[src/rtl/grn_pkg.sv]
// Shared types and default sizes for the gene-regulatory-network attractor controller.
package grn_pkg;

  localparam int N_NODES_DEF = 188;
  localparam int CNT_W_DEF   = 24;
  localparam int IDX_W_DEF   = 16;

  typedef enum logic [2:0] {
    ST_IDLE   = 3'd0,
    ST_LOAD   = 3'd1,
    ST_SEARCH = 3'd2,
    ST_PERIOD = 3'd3,
    ST_REPORT = 3'd4
  } state_t;

endpackage

[src/rtl/grn_attractor_ctrl_if.sv]
// Result handshake bundle: one attractor record (meet step, period, timeout) per initial state.
interface grn_attractor_ctrl_if import grn_pkg::*; #(
  parameter int CNT_W = CNT_W_DEF,
  parameter int IDX_W = IDX_W_DEF
) ();

  logic             res_valid;
  logic             res_ready;
  logic [IDX_W-1:0] res_idx;
  logic [CNT_W-1:0] res_meet;
  logic [CNT_W-1:0] res_period;
  logic             res_timeout;

  modport master (
    output res_valid, res_idx, res_meet, res_period, res_timeout,
    input  res_ready
  );

  modport slave (
    input  res_valid, res_idx, res_meet, res_period, res_timeout,
    output res_ready
  );

endinterface

[src/rtl/grn_vec_cmp.sv]
// Purely combinational wide equality compare of the slow and fast node state vectors.
module grn_vec_cmp #(
  parameter int W = 188
) (
  input  logic [W-1:0] a,
  input  logic [W-1:0] b,
  output logic         eq
);

  assign eq = (a == b);

endmodule

[src/rtl/grn_attractor_ctrl.sv]
// Sweeps initial states through an external node array and finds each attractor with
// tortoise/hare stepping (s0 half rate, s1 full rate), then measures the cycle period.
module grn_attractor_ctrl import grn_pkg::*; #(
  parameter int N_NODES = N_NODES_DEF,
  parameter int CNT_W   = CNT_W_DEF,
  parameter int IDX_W   = IDX_W_DEF
) (
  input  logic               clk,
  input  logic               rst,
  input  logic               start,
  input  logic [N_NODES-1:0] seed,
  input  logic [IDX_W-1:0]   num_inits,
  input  logic [CNT_W-1:0]   max_steps,
  input  logic [N_NODES-1:0] s0_vec,
  input  logic [N_NODES-1:0] s1_vec,
  output logic               reset_nos,
  output logic               start_s0,
  output logic               start_s1,
  output logic [N_NODES-1:0] init_state,
  grn_attractor_ctrl_if.master res,
  output logic               busy,
  output logic               done
);

  localparam int EW = (N_NODES < IDX_W) ? N_NODES : IDX_W;

  state_t             state;
  logic [N_NODES-1:0] seed_r;
  logic [IDX_W-1:0]   num_r;
  logic [CNT_W-1:0]   max_r;
  logic [IDX_W-1:0]   idx;
  logic [CNT_W-1:0]   k;
  logic [CNT_W-1:0]   p;
  logic [CNT_W-1:0]   meet_r;
  logic [CNT_W-1:0]   period_r;
  logic               timeout_r;
  logic [N_NODES-1:0] idx_ext;
  logic               vec_eq;
  logic               meet_hit;
  logic               search_to;
  logic               period_hit;
  logic               period_to;

  grn_vec_cmp #(.W(N_NODES)) u_cmp (
    .a  (s0_vec),
    .b  (s1_vec),
    .eq (vec_eq)
  );

  always_comb begin
    idx_ext = '0;
    for (int i = 0; i < EW; i++) idx_ext[i] = idx[i];
  end

  assign init_state = seed_r ^ idx_ext;

  // Meet takes priority over the step limit when both land on the same cycle.
  assign meet_hit   = (state == ST_SEARCH) && !k[0] && (k[CNT_W-1:1] != '0) && vec_eq;
  assign search_to  = (state == ST_SEARCH) && !meet_hit && (k == max_r);
  assign period_hit = (state == ST_PERIOD) && (p != '0) && vec_eq;
  assign period_to  = (state == ST_PERIOD) && !period_hit && (p == max_r);

  assign reset_nos = (state == ST_LOAD);
  assign start_s0  = (state == ST_SEARCH) && !meet_hit && !search_to;
  assign start_s1  = start_s0 || ((state == ST_PERIOD) && !period_hit && !period_to);
  assign busy      = (state != ST_IDLE);

  assign res.res_valid   = (state == ST_REPORT);
  assign res.res_idx     = idx;
  assign res.res_meet    = meet_r;
  assign res.res_period  = period_r;
  assign res.res_timeout = timeout_r;

  always_ff @(posedge clk) begin
    if (rst) begin
      state     <= ST_IDLE;
      seed_r    <= '0;
      num_r     <= '0;
      max_r     <= '0;
      idx       <= '0;
      k         <= '0;
      p         <= '0;
      meet_r    <= '0;
      period_r  <= '0;
      timeout_r <= 1'b0;
      done      <= 1'b0;
    end else begin
      done <= 1'b0;
      unique case (state)
        ST_IDLE: begin
          if (start) begin
            if (num_inits == '0) begin
              done <= 1'b1;
            end else begin
              seed_r <= seed;
              num_r  <= num_inits;
              max_r  <= max_steps;
              idx    <= '0;
              state  <= ST_LOAD;
            end
          end
        end
        ST_LOAD: begin
          k         <= '0;
          p         <= '0;
          meet_r    <= '0;
          period_r  <= '0;
          timeout_r <= 1'b0;
          state     <= ST_SEARCH;
        end
        ST_SEARCH: begin
          if (meet_hit) begin
            meet_r <= k;
            p      <= '0;
            state  <= ST_PERIOD;
          end else if (search_to) begin
            timeout_r <= 1'b1;
            meet_r    <= k;
            period_r  <= '0;
            state     <= ST_REPORT;
          end else begin
            k <= k + 1'b1;
          end
        end
        ST_PERIOD: begin
          if (period_hit) begin
            period_r <= p;
            state    <= ST_REPORT;
          end else if (period_to) begin
            timeout_r <= 1'b1;
            period_r  <= '0;
            state     <= ST_REPORT;
          end else begin
            p <= p + 1'b1;
          end
        end
        ST_REPORT: begin
          if (res.res_ready) begin
            idx <= idx + 1'b1;
            if ((idx + 1'b1) == num_r) begin
              done  <= 1'b1;
              state <= ST_IDLE;
            end else begin
              state <= ST_LOAD;
            end
          end
        end
        default: state <= ST_IDLE;
      endcase
    end
  end

endmodule

[src/flat_wrapper.sv]
// flat-port wrapper written by rule: the top's interface ports become plain ports
module grn_attractor_ctrl_flat import grn_pkg::*;
#(
  parameter int N_NODES = N_NODES_DEF,
  parameter int CNT_W   = CNT_W_DEF,
  parameter int IDX_W   = IDX_W_DEF
)
  (clk, rst, start, seed, num_inits, max_steps, s0_vec, s1_vec, reset_nos, start_s0, start_s1, init_state, busy, done, res_res_valid, res_res_idx, res_res_meet, res_res_period, res_res_timeout, res_res_ready);
  grn_attractor_ctrl_if #(.CNT_W(CNT_W), .IDX_W(IDX_W)) res_i ();
  input  logic clk;
  input  logic rst;
  input  logic start;
  input  logic [N_NODES-1:0] seed;
  input  logic [IDX_W-1:0] num_inits;
  input  logic [CNT_W-1:0] max_steps;
  input  logic [N_NODES-1:0] s0_vec;
  input  logic [N_NODES-1:0] s1_vec;
  output logic reset_nos;
  output logic start_s0;
  output logic start_s1;
  output logic [N_NODES-1:0] init_state;
  output logic busy;
  output logic done;
  output wire logic [$bits(res_i.res_valid)-1:0] res_res_valid;
  output wire logic [$bits(res_i.res_idx)-1:0] res_res_idx;
  output wire logic [$bits(res_i.res_meet)-1:0] res_res_meet;
  output wire logic [$bits(res_i.res_period)-1:0] res_res_period;
  output wire logic [$bits(res_i.res_timeout)-1:0] res_res_timeout;
  input wire logic [$bits(res_i.res_ready)-1:0] res_res_ready;
  assign res_res_valid = res_i.res_valid;
  assign res_res_idx = res_i.res_idx;
  assign res_res_meet = res_i.res_meet;
  assign res_res_period = res_i.res_period;
  assign res_res_timeout = res_i.res_timeout;
  assign res_i.res_ready = res_res_ready;
  grn_attractor_ctrl #(.N_NODES(N_NODES), .CNT_W(CNT_W), .IDX_W(IDX_W)) u_core (.clk(clk), .rst(rst), .start(start), .seed(seed), .num_inits(num_inits), .max_steps(max_steps), .s0_vec(s0_vec), .s1_vec(s1_vec), .reset_nos(reset_nos), .start_s0(start_s0), .start_s1(start_s1), .init_state(init_state), .res(res_i), .busy(busy), .done(done));
endmodule
[config.mk]
export PLATFORM = ihp-sg13g2
export DESIGN_NAME = grn_attractor_ctrl_flat
export DESIGN_NICKNAME = d
export VERILOG_FILES = /design/src/rtl/grn_pkg.sv /design/src/rtl/grn_attractor_ctrl_if.sv /design/src/rtl/grn_vec_cmp.sv /design/src/rtl/grn_attractor_ctrl.sv /design/src/flat_wrapper.sv
export SDC_FILE = /design/constraint.sdc
export NUM_CORES = 1
export LEC_CHECK = 0
export BUFFER_PORTS_ARGS = -buffer_cell sg13g2_buf_2
export CORE_ASPECT_RATIO = 0.75
export CORE_MARGIN = 25
export CORE_UTILIZATION = 30
export CTS_BUF_LIST = sg13g2_buf_8
export CTS_CLUSTER_SIZE = 5
export DETAILED_ROUTE_END_ITERATION = 8
export GPL_ROUTABILITY_DRIVEN = 1
export GPL_TIMING_DRIVEN = 1
export PLACE_DENSITY = 0.6
export SETUP_SLACK_MARGIN = 0.3
export SLEW_MARGIN = 10
export SYNTH_ARGS = -nofsm -noshare
export SYNTH_HDL_FRONTEND = slang
export SYNTH_SLANG_ARGS = --single-unit
[constraint.sdc]
create_clock -name clk -period 2.22 [get_ports clk]
set_input_delay 0.333 -clock clk [delete_from_list [all_inputs] [get_ports clk]]
set_output_delay 0.333 -clock clk [all_outputs]
set_load 0.03 [all_outputs]
==> results of run 1 <==
==> cells by family (layout without fill, tap and decap cells) <==
kind of cell	after synthesis	count (layout)	synth area share, %
AO/OA/AOI/OAI	371	371	9.93
XOR/XNOR	264	264	10.7
buffers and inverters	402	1254	9.69
flip-flops	345	345	47.4
multiplexers	11	11	0.560
other	1	346	0.0204
AND/OR/NAND/NOR	921	921	21.7
==> through the flow <==
step	hold slack (ps)	total power, mW	setup WS [ps]
global route	27.4	21.5	-487
global placement	286	15.4	-544
CTS	87.0	20.7	-389
floorplan	276	13.1	276
detailed placement	289	15.4	-516
finish	139	20.6	-390
==> worst max path at each step <==
stage | endpoint | cells past startpoint | start
floorplan | u_core.p[10] | 12 | s0_vec[0]
global placement | u_core.p[4] | 13 | s1_vec[155]
detailed placement | u_core.p[20] | 13 | s0_vec[155]
CTS | start_s1 | 11 | s1_vec[155]
global route | start_s1 | 11 | s1_vec[155]
finish | start_s1 | 11 | s1_vec[155]
==> layer usage <==
layer,global-route usage (%),vias to the layer above
Metal5,0.968,-
Metal4,0.569,88
Metal3,21.3,447
Metal2,23.2,8940
Metal1,-,9780
==> synthesized netlist by cell type <==
cell / n / area share [%]
nand2_1: 498 / 10
buf_8: 15 / 0.99
dfrbpq_1: 345 / 47
or3_1: 9 / 0.32
a22oi_1: 58 / 1.8
buf_16: 5 / 0.64
nand3b_1: 5 / 0.18
nor3_1: 12 / 0.31
or4_1: 9 / 0.37
nor4_2: 5 / 0.31
xnor2_1: 181 / 7.4
nand2b_1: 52 / 1.3
or2_1: 5 / 0.13
and3_1: 10 / 0.36
nand4_1: 72 / 2.2
nor4_1: 39 / 1.2
and4_1: 6 / 0.24
buf_1: 323 / 6.6
or4_2: 2 / 0.092
buf_4: 15 / 0.61
mux2_1: 11 / 0.56
a221oi_1: 2 / 0.081
inv_1: 24 / 0.37
nor3_2: 6 / 0.27
o21ai_1: 40 / 1.0
a21oi_2: 9 / 0.37
a21oi_1: 259 / 6.6
a21o_1: 3 / 0.11
xor2_1: 83 / 3.4
or3_2: 1 / 0.041
nand2_2: 3 / 0.092
and2_1: 21 / 0.53
nand3_1: 24 / 0.61
nor2_1: 127 / 2.6
tiehi: 1 / 0.020
buf_2: 20 / 0.51
nor2b_2: 1 / 0.036
nor2b_1: 14 / 0.36
==> cell type report <==
| cell class | instances | area share, % |
|---|---|---|
| Sequential cell | 345 | 35.4 |
| Clock buffer | 97 | 4.79 |
| Multi-Input combinational cell | 1567 | 32.2 |
| Inverter | 24 | 0.273 |
| Antenna cell | 1 | 0.0114 |
| Timing Repair Buffer | 1133 | 22.1 |
| Tie cell | 345 | 5.24 |
==> sequential cells by signal, summed over array words and instances (netlist names) <==
signal,count
u_core.max_r,24
u_core.seed_r,188
u_core.state,3
u_core.num_r,16
u_core.res.res_meet,24
u_core.done,1
u_core.k,24
u_core.p,24
u_core.res.res_idx,16
u_core.res.res_period,24
u_core.res.res_timeout,1
==> timing repair <==
item	CTS	global route
hold endpoints to repair	0	0
resized for setup	27	21
setup buffers	7	14
endpoints found under the setup margin	83	83
pin swaps	14	14
==> worst register-to-register path, stage by stage (launching register included) <==
cell      delay [ps]
dfrbpq_1         210
buf_1            140
nor4_1           290
nand2_1          110
o21ai_1          180
nor3_2            80
buf_1            140
a221oi_1         170
buf_2            130
buf_1             70
nand2b_2          90
buf_8             90
buf_4            100
a22oi_1           60
nor2_1            70
==> power by group <==
part           internal (mW)  switching (mW)
logic                   2.10            3.36
registers               9.62           0.399
clock network           3.19            1.95
==> out/qor.csv, run 1 <==
metric,value,unit
maxSlewViolCount,0,
cts.sinks,345,
min_to,u_core.seed_r[100],
wl_metal2,63700,um
die_area,156000,um2
grt_pass1_wl,189000,um
hp-start,seed[100],
path_buf_inv,4,
taps,0,
drtIter0Drc,1060,
critical_path.slowest_cell,nand4_1,
fin_util,40.8,%
final_common_cell,buf_2,
cts_buffers,86,
hp-class,primary input to flip-flop,
viasPerCell,5.48,
slowest_delay,360,ps
critPathTopFamily,simple AND/OR/NAND/NOR gates,
path_cells,buf_8 -> xnor2_1 -> nand4_1 -> nor4_1 -> nand4_1 -> nor4_2 -> buf_8 -> buf_8 -> a221oi_1 -> or2_1 -> buf_8,
routabilityCongestion,0.747,
io_buffer_count,866,
grt_use_total,11.5,%
drive_gt1_share,31.3,%
die-width,448,um
metal4_wirelength,4130,um
cts_tree,built,
cts_buffer_depth,3,
post_dp_cell_area,45000,um2
arrival,2280,ps
p_leak,4570,nW
routed.top_layer,Metal5,
initial_core_util,30.4,%
htreeDepth,4,
powerDensity,432,nW/um2
fin_cells,3512,
final_cell_area,47800,um2
synthCells,2315,
via_count,19300,
synth-seq-cells,345,
maxCapViolCount,0,
nFillCells,7514,
rows,78,
reg2reg_to,u_core.res.res_meet[20],
path_clk_slew,30,ps
vdd_drop_max,0.0151,V
detail_route.first_pass.iterations,5,
placedCellCount,3393,
mostFrequentLayoutCells,"buf_2 (904), nand2_1 (497), tiehi (345), dfrbpq_1 (342), a21oi_1 (257)",
worstRegToRegCells,14,
nNetsFinal,4110,
avgSynthCellArea,15.4,um2
fmax,383,MHz
overflow,0,
wl_metal3,72100,um
rsz0062_at_grt,true,
clock_latency,360,ps
grt_antenna_before_repair,1,
criticalPathCategory,primary input to output port,
drc_errors,0,
min_period,2610,ps
ys_types,38,
die_h,349,um
critical_path_required,1890,ps
yosys_warnings,1,
drv_fanout,1,
wl_per_cell,40.9,um
grt_max_degree,17,
status,"finished, violations left",
setup_tns,-11400,ps
grt_pass1_vias,20300,
setup_ws,-390,ps
cp-end-kind,output port,
wirelength,144000,um
violations,"max-fanout violations, negative setup slack",
seqCellArea,16900,um2
start_kind,primary input,
synthesis.area,35700,um2
place.detailed.hpwl,126000,um
ant_nets,0,
hold_depth,3,
syn2layout_area_growth,34.0,%
r2r-start,u_core.k[5],
clockRootBuffer,buf_8,
multi_input_area,15400,um2
io-pin-count,867,
hold_viol_final,0,
ys_seq_area_share,47.4,%
cp_common_cell,buf_8,
fin_worst_skew,15.7,ps
rrSetupSlack,150,ps
slew_headroom,79.7,%
cts_hold_buf,0,
period_share,118,%
setup_violations,76,
tightest_slew,509,ps
coreArea,117000,um2
crit_fanout,3,
No activity file was read; power rests on OpenSTA's default activity.
==> run 2, diff against run 1 <==
CORE_MARGIN = default   (was 25)
CORE_UTILIZATION = 51   (was 30)
PLACE_DENSITY = 0.88   (was 0.6)
==> run 2 against run 1 <==
  * The run still ends with max-fanout violations, negative setup slack unresolved
  * Critical path depth stayed put
  * Via count is 6.9% higher
  * Clock-buffer cell count stayed put
  * Clock power hardly changed
  * Die area is 42% lower
  * Final cell count is 0.23% lower
  * Critical path type unchanged
==> out/qor.csv, run 2 (synthesis gave the netlist of run 1 again) <==
metric,value,unit,change
status,"finished, violations left",,
violations,"max-fanout violations, negative setup slack",,
arrival,1980,ps,-300 ps
cts_hold_buf,0,,unchanged
fin_util,69.7,%,+29 points
cts.sinks,345,,unchanged
viasPerCell,5.88,,+7.2%
setup_violations,24,,-68%
crit_path_start,s1_vec[62],,
drv_fanout,1,,unchanged
wl_per_cell,35.8,um,-12%
path_cells,buf_2 -> xnor2_1 -> nand4_1 -> nor4_2 -> nand4_1 -> nor4_2 -> buf_8 -> a221oi_1 -> buf_2 -> or2_1 -> buf_8,,
hp-start,seed[96],,
drive_gt1_share,31.3,%,about the same
cts_buffer_depth,3,,unchanged
overflow,0,,unchanged
coreArea,69100,um2,-41%
critPathTopFamily,simple AND/OR/NAND/NOR gates,,
routabilityCongestion,0.732,,-2.0%
fin_cells,3504,,-0.23%
p_clk_share,24.7,%,-0.2 points
top_register,u_core.seed_r,,
rows,60,,-23%
criticalPathCategory,primary input to output port,,
grt_max_degree,17,,unchanged
grt_use_total,17.0,%,+5.5 points
routed.top_layer,Metal5,,
final_cell_area,48200,um2,+0.80%
min_period,2320,ps,-295 ps
clock_latency,350,ps,about the same
die-width,340,um,-24%
critical_path_required,1890,ps,about the same
crit_fanout,3,,unchanged
grt_antenna_before_repair,2,,+1
setup_ws,-95.8,ps,+295 ps
powerDensity,430,nW/um2,-0.49%
fmax,432,MHz,+13%
taps,0,,unchanged
post_dp_cell_area,44800,um2,-0.50%
path_buf_inv,4,,unchanged
critical_path.slowest_cell,nand4_1,,
detail_route.first_pass.iterations,5,,unchanged
swShare,27.7,%,about the same
syn2layout_area_growth,35.0,%,
vdd_drop_max,0.0106,V,-30%
p_seq_share,48.6,%,about the same
p_total,20.7,mW,+0.30%
r2r-start,u_core.k[15],,
nNetsFinal,4102,,-0.19%
mostFrequentLayoutCells,"buf_2 (887), nand2_1 (497), tiehi (345), dfrbpq_1 (342), a21oi_1 (255)",,
grt_pass1_wl,168000,um,-11%
p_switching,5.73,mW,+0.40%
cts_buffers,86,,unchanged
place.detailed.hpwl,102000,um,-19%
htreeDepth,4,,unchanged
cts_tree,built,,
rsz0062_at_grt,true,,
largest_reg_flops,188,,unchanged
drtIter0Drc,1714,,+62%
wl_metal2,55600,um,-13%
p_int,15.0,mW,+0.28%
initial_core_util,51.6,%,+21 points
final_common_cell,buf_2,,
metal4_wirelength,8840,um,+110%
path_clk_slew,30,ps,about the same
die_area,89900,um2,-42%
maxSlewViolCount,0,,unchanged
ant_nets,0,,unchanged
slew_headroom,80.4,%,+0.67 points
tightest_slew,492,ps,-16.8 ps
grt_pass1_vias,20200,,-0.54%
via_count,20600,,+6.9%
drc_errors,0,,unchanged
cp-end-kind,output port,,
fin_worst_skew,13.0,ps,-2.66 ps
p_leak,1690,nW,-63%
io-pin-count,867,,unchanged
wl_metal3,59300,um,-18%
wirelength,125000,um,-13%
power_frac_comb,26.7,%,+0.2 points
period_share,104,%,-13 points
clockRootBuffer,buf_8,,
hold_viol_final,0,,unchanged
maxCapViolCount,0,,unchanged
slowest_delay,220,ps,-140 ps
placedCellCount,3374,,-0.56%
start_kind,primary input,,
die_h,264,um,-24%
setup_tns,-911,ps,"+10,490 ps"
io_buffer_count,866,,unchanged
hp-class,primary input to flip-flop,,
## run 2: cell types whose count changed in the layout (fill, tap and decap cells not counted), sizes merged
| cell | change |
|---|---|
| buf | -8 |
## run 2: per-layer routing
layer	global-route usage (%)	vias to the layer above
Metal1	-	9768
Metal2	37.0	9615
Metal3	29.6	1140
Metal4	1.47	64
Metal5	0.629	-
## run 2: path summary, 6_finish.rpt
check	to	slack [ps]	cells after the start
setup / recovery	start_s1	-100	11
hold / removal	u_core.seed_r[96]	160	3
setup reg to reg	u_core.res.res_period[9]	160	14
hold reg to reg	u_core.seed_r[29]	290	2
## run 2: timing repair
item / CTS / global route
pin swaps: 43 / 36
setup buffers: 20 / 12
hold endpoints to repair: 0 / 0
resized for setup: 35 / 49
endpoints found under the setup margin: 62 / 103
## run 2: layout make-up
type | count | area [um2]
antenna | 1 | 5.44
inverter | 24 | 131
sequential | 345 | 16900
multi-input combinational | 1567 | 15500
fill | 3071 | 21000
timing repair buffer | 1125 | 10800
tie | 345 | 2500
clock buffer | 97 | 2290
## run 2: per-stage QoR
stage | hold slack (ps) | setup slack, ps
detailed placement | 289 | -136
floorplan | 276 | 276
global route | 103 | -194
CTS | 120 | 17.6
finish | 155 | -95.8
global placement | 284 | -96.5
## run 2: power by group through the flow
| stage | sequential [mW] | combinational, mW | clock, mW |
|---|---|---|---|
| 3_3_place_gp | 10.1 | 4.94 | 0 |
| 5_1_grt | 10.1 | 5.86 | 5.35 |
| 3_5_place_dp | 10.1 | 5.06 | 0 |
| 2_1_floorplan | 9.89 | 3.18 | 0 |
| 4_1_cts | 10.0 | 5.26 | 5.07 |
| 6_report | 10.0 | 5.52 | 5.12 |
## run 2: worst min-delay path, cell delays in order
cell	delay, ps
buf_2	60
nand2_1	30
a21oi_1	50
==> run 3, diff against run 2 <==
clock period = 2.6 ns   (was 2.22 ns; I/O delays follow)
==> run 3 against run 2 <==
  * Critical endpoint unchanged
  * Final cell count shrank 1.1%
  * The run ends with max-fanout violations unresolved
  * Register-to-register slack gained 320 ps
  * Core utilization shrank 1.3 points
  * Global-route usage shrank 0.11 points
  * Flip-flop and latch count is the same
  * Largest power group unchanged
  * Highest routed layer unchanged
  * Setup slack gained 130 ps
==> out/qor.csv, run 3 (synthesis gave the netlist of run 1 again) <==
metric,value,unit,change
wirelength,123000,um,-2.1%
drtIter0Drc,1426,,-17%
htreeDepth,4,,unchanged
viasPerCell,5.83,,-0.76%
grt_pass1_wl,167000,um,-0.62%
syn2layout_area_growth,32.5,%,
fmax,390,MHz,
drc_errors,0,,unchanged
grt_max_degree,17,,unchanged
cts_tree,built,,
hp-class,primary input to flip-flop,,
die_h,264,um,unchanged
violations,max-fanout violations,,
io-pin-count,867,,unchanged
detail_route.first_pass.iterations,5,,unchanged
p_total,17.2,mW,-17%
die_area,89900,um2,unchanged
overflow,0,,unchanged
crit_fanout,4,,+1
fin_util,68.4,%,-1.3 points
top_register,u_core.seed_r,,
routabilityCongestion,0.731,,about the same
rsz0062_at_grt,true,,
grt_antenna_before_repair,4,,+2
wl_metal2,52600,um,-5.4%
vdd_drop_max,0.00719,V,-32%
io_buffer_count,866,,unchanged
criticalPathCategory,primary input to output port,,
tightest_slew,410,ps,-82.0 ps
cts_buffer_depth,3,,unchanged
powerDensity,364,nW/um2,-15%
arrival,2180,ps,+200 ps
start_kind,primary input,,
clockRootBuffer,buf_8,,
drv_fanout,1,,unchanged
hold_viol_final,0,,unchanged
cts_buffers,86,,unchanged
critical_path_required,2210,ps,+320 ps
p_leak,1710,nW,+1.1%
fin_worst_skew,11.1,ps,-1.88 ps
cts.sinks,345,,unchanged
cp-end-kind,output port,,
maxCapViolCount,0,,unchanged
grt_pass1_vias,20300,,+0.67%
status,"finished, violations left",,
largest_reg_flops,188,,unchanged
wl_metal3,60200,um,+1.5%
period_share,98.7,%,
maxSlewViolCount,0,,unchanged
clock_latency,350,ps,about the same
slew_headroom,83.6,%,+3.3 points
grt_use_total,16.9,%,-0.11 points
metal4_wirelength,6670,um,-25%
rows,60,,unchanged
taps,0,,unchanged
ant_nets,0,,unchanged
via_count,20200,,-1.8%
final_common_cell,buf_2,,
path_clk_slew,30,ps,about the same
place.detailed.hpwl,102000,um,+0.86%
drive_gt1_share,30.1,%,-1.2 points
die-width,340,um,unchanged
min_period,2570,ps,
rrSetupSlack,480,ps,+320 ps
nNetsFinal,4063,,-0.95%
initial_core_util,51.6,%,unchanged
wl_per_cell,35.4,um,-0.99%
mostFrequentLayoutCells,"buf_2 (876), nand2_1 (497), dfrbpq_1 (345), tiehi (345), a21oi_1 (256)",,
coreArea,69100,um2,unchanged
setup_violations,0,,-100%
cts_hold_buf,0,,unchanged
nFillCells,3201,,+4.2%
-- run 3: cell type report --
class,instances,area (um2),area share (%)
Antenna cell,2,10.9,0.0230
Clock buffer,97,2290,4.84
Inverter,24,131,0.276
Multi-Input combinational cell,1567,15400,32.5
Sequential cell,345,16900,35.8
Tie cell,345,2500,5.30
Timing Repair Buffer,1086,10100,21.3
-- run 3: path summary, 6_finish.rpt --
kind / from / cells after the start / endpoint
worst max register to register: u_core.k[12] / 10 / u_core.res.res_period[13]
worst max-delay path: s1_vec[94] / 13 / start_s1
worst min register to register: u_core.seed_r[35] / 2 / u_core.seed_r[35]
worst min-delay path: seed[174] / 3 / u_core.seed_r[174]
-- run 3: report_power, final --
| part | internal (mW) | total [mW] | switching, mW |
|---|---|---|---|
| clock network | 2.73 | 4.34 | 1.62 |
| registers | 8.21 | 8.56 | 0.353 |
| logic | 1.58 | 4.30 | 2.72 |
-- run 3: critical path, stage by stage --
cell and delay [ps]:
buf_16 60, xnor2_1 100, nand4_1 170, nor4_2 210, buf_1 110, nand4_1 200, buf_2 150, nor4_2 190
buf_2 160, buf_2 90, a21oi_2 60, or2_2 180, buf_8 100
-- run 3: per-stage QoR --
step / instances / setup TNS (ps) / setup slack [ps] / hold slack (ps) / instance area (um2)
finish: 3466 / 0 / 33.6 / 219 / 47300
global route: 3466 / -28.0 / -28.0 / 170 / 47300
CTS: 3454 / 0 / 94.0 / 184 / 46900
detailed placement: 3352 / -17610 / -315 / 290 / 44400
global placement: 3352 / -16890 / -300 / 284 / 44400
floorplan: 2659 / 0 / 487 / 276 / 38200
-- run 3: layer usage --
| layer | vias to the layer above | track usage, % | share of wire (%) |
|---|---|---|---|
| Metal1 | 9689 | - | - |
| Metal3 | 946 | 30.5 | 49 |
| Metal4 | 110 | 1.08 | 5.4 |
| Metal2 | 9464 | 34.6 | 43 |
| Metal5 | - | 1.55 | 2.7 |
-- run 3: repair_timing --
| item | in CTS | in global routing |
|---|---|---|
| pin swaps | 14 | 27 |
| setup buffers | 5 | 10 |
| cloned | 0 | 0 |
| setup endpoints to repair | 78 | 70 |
| resized for setup | 22 | 30 |
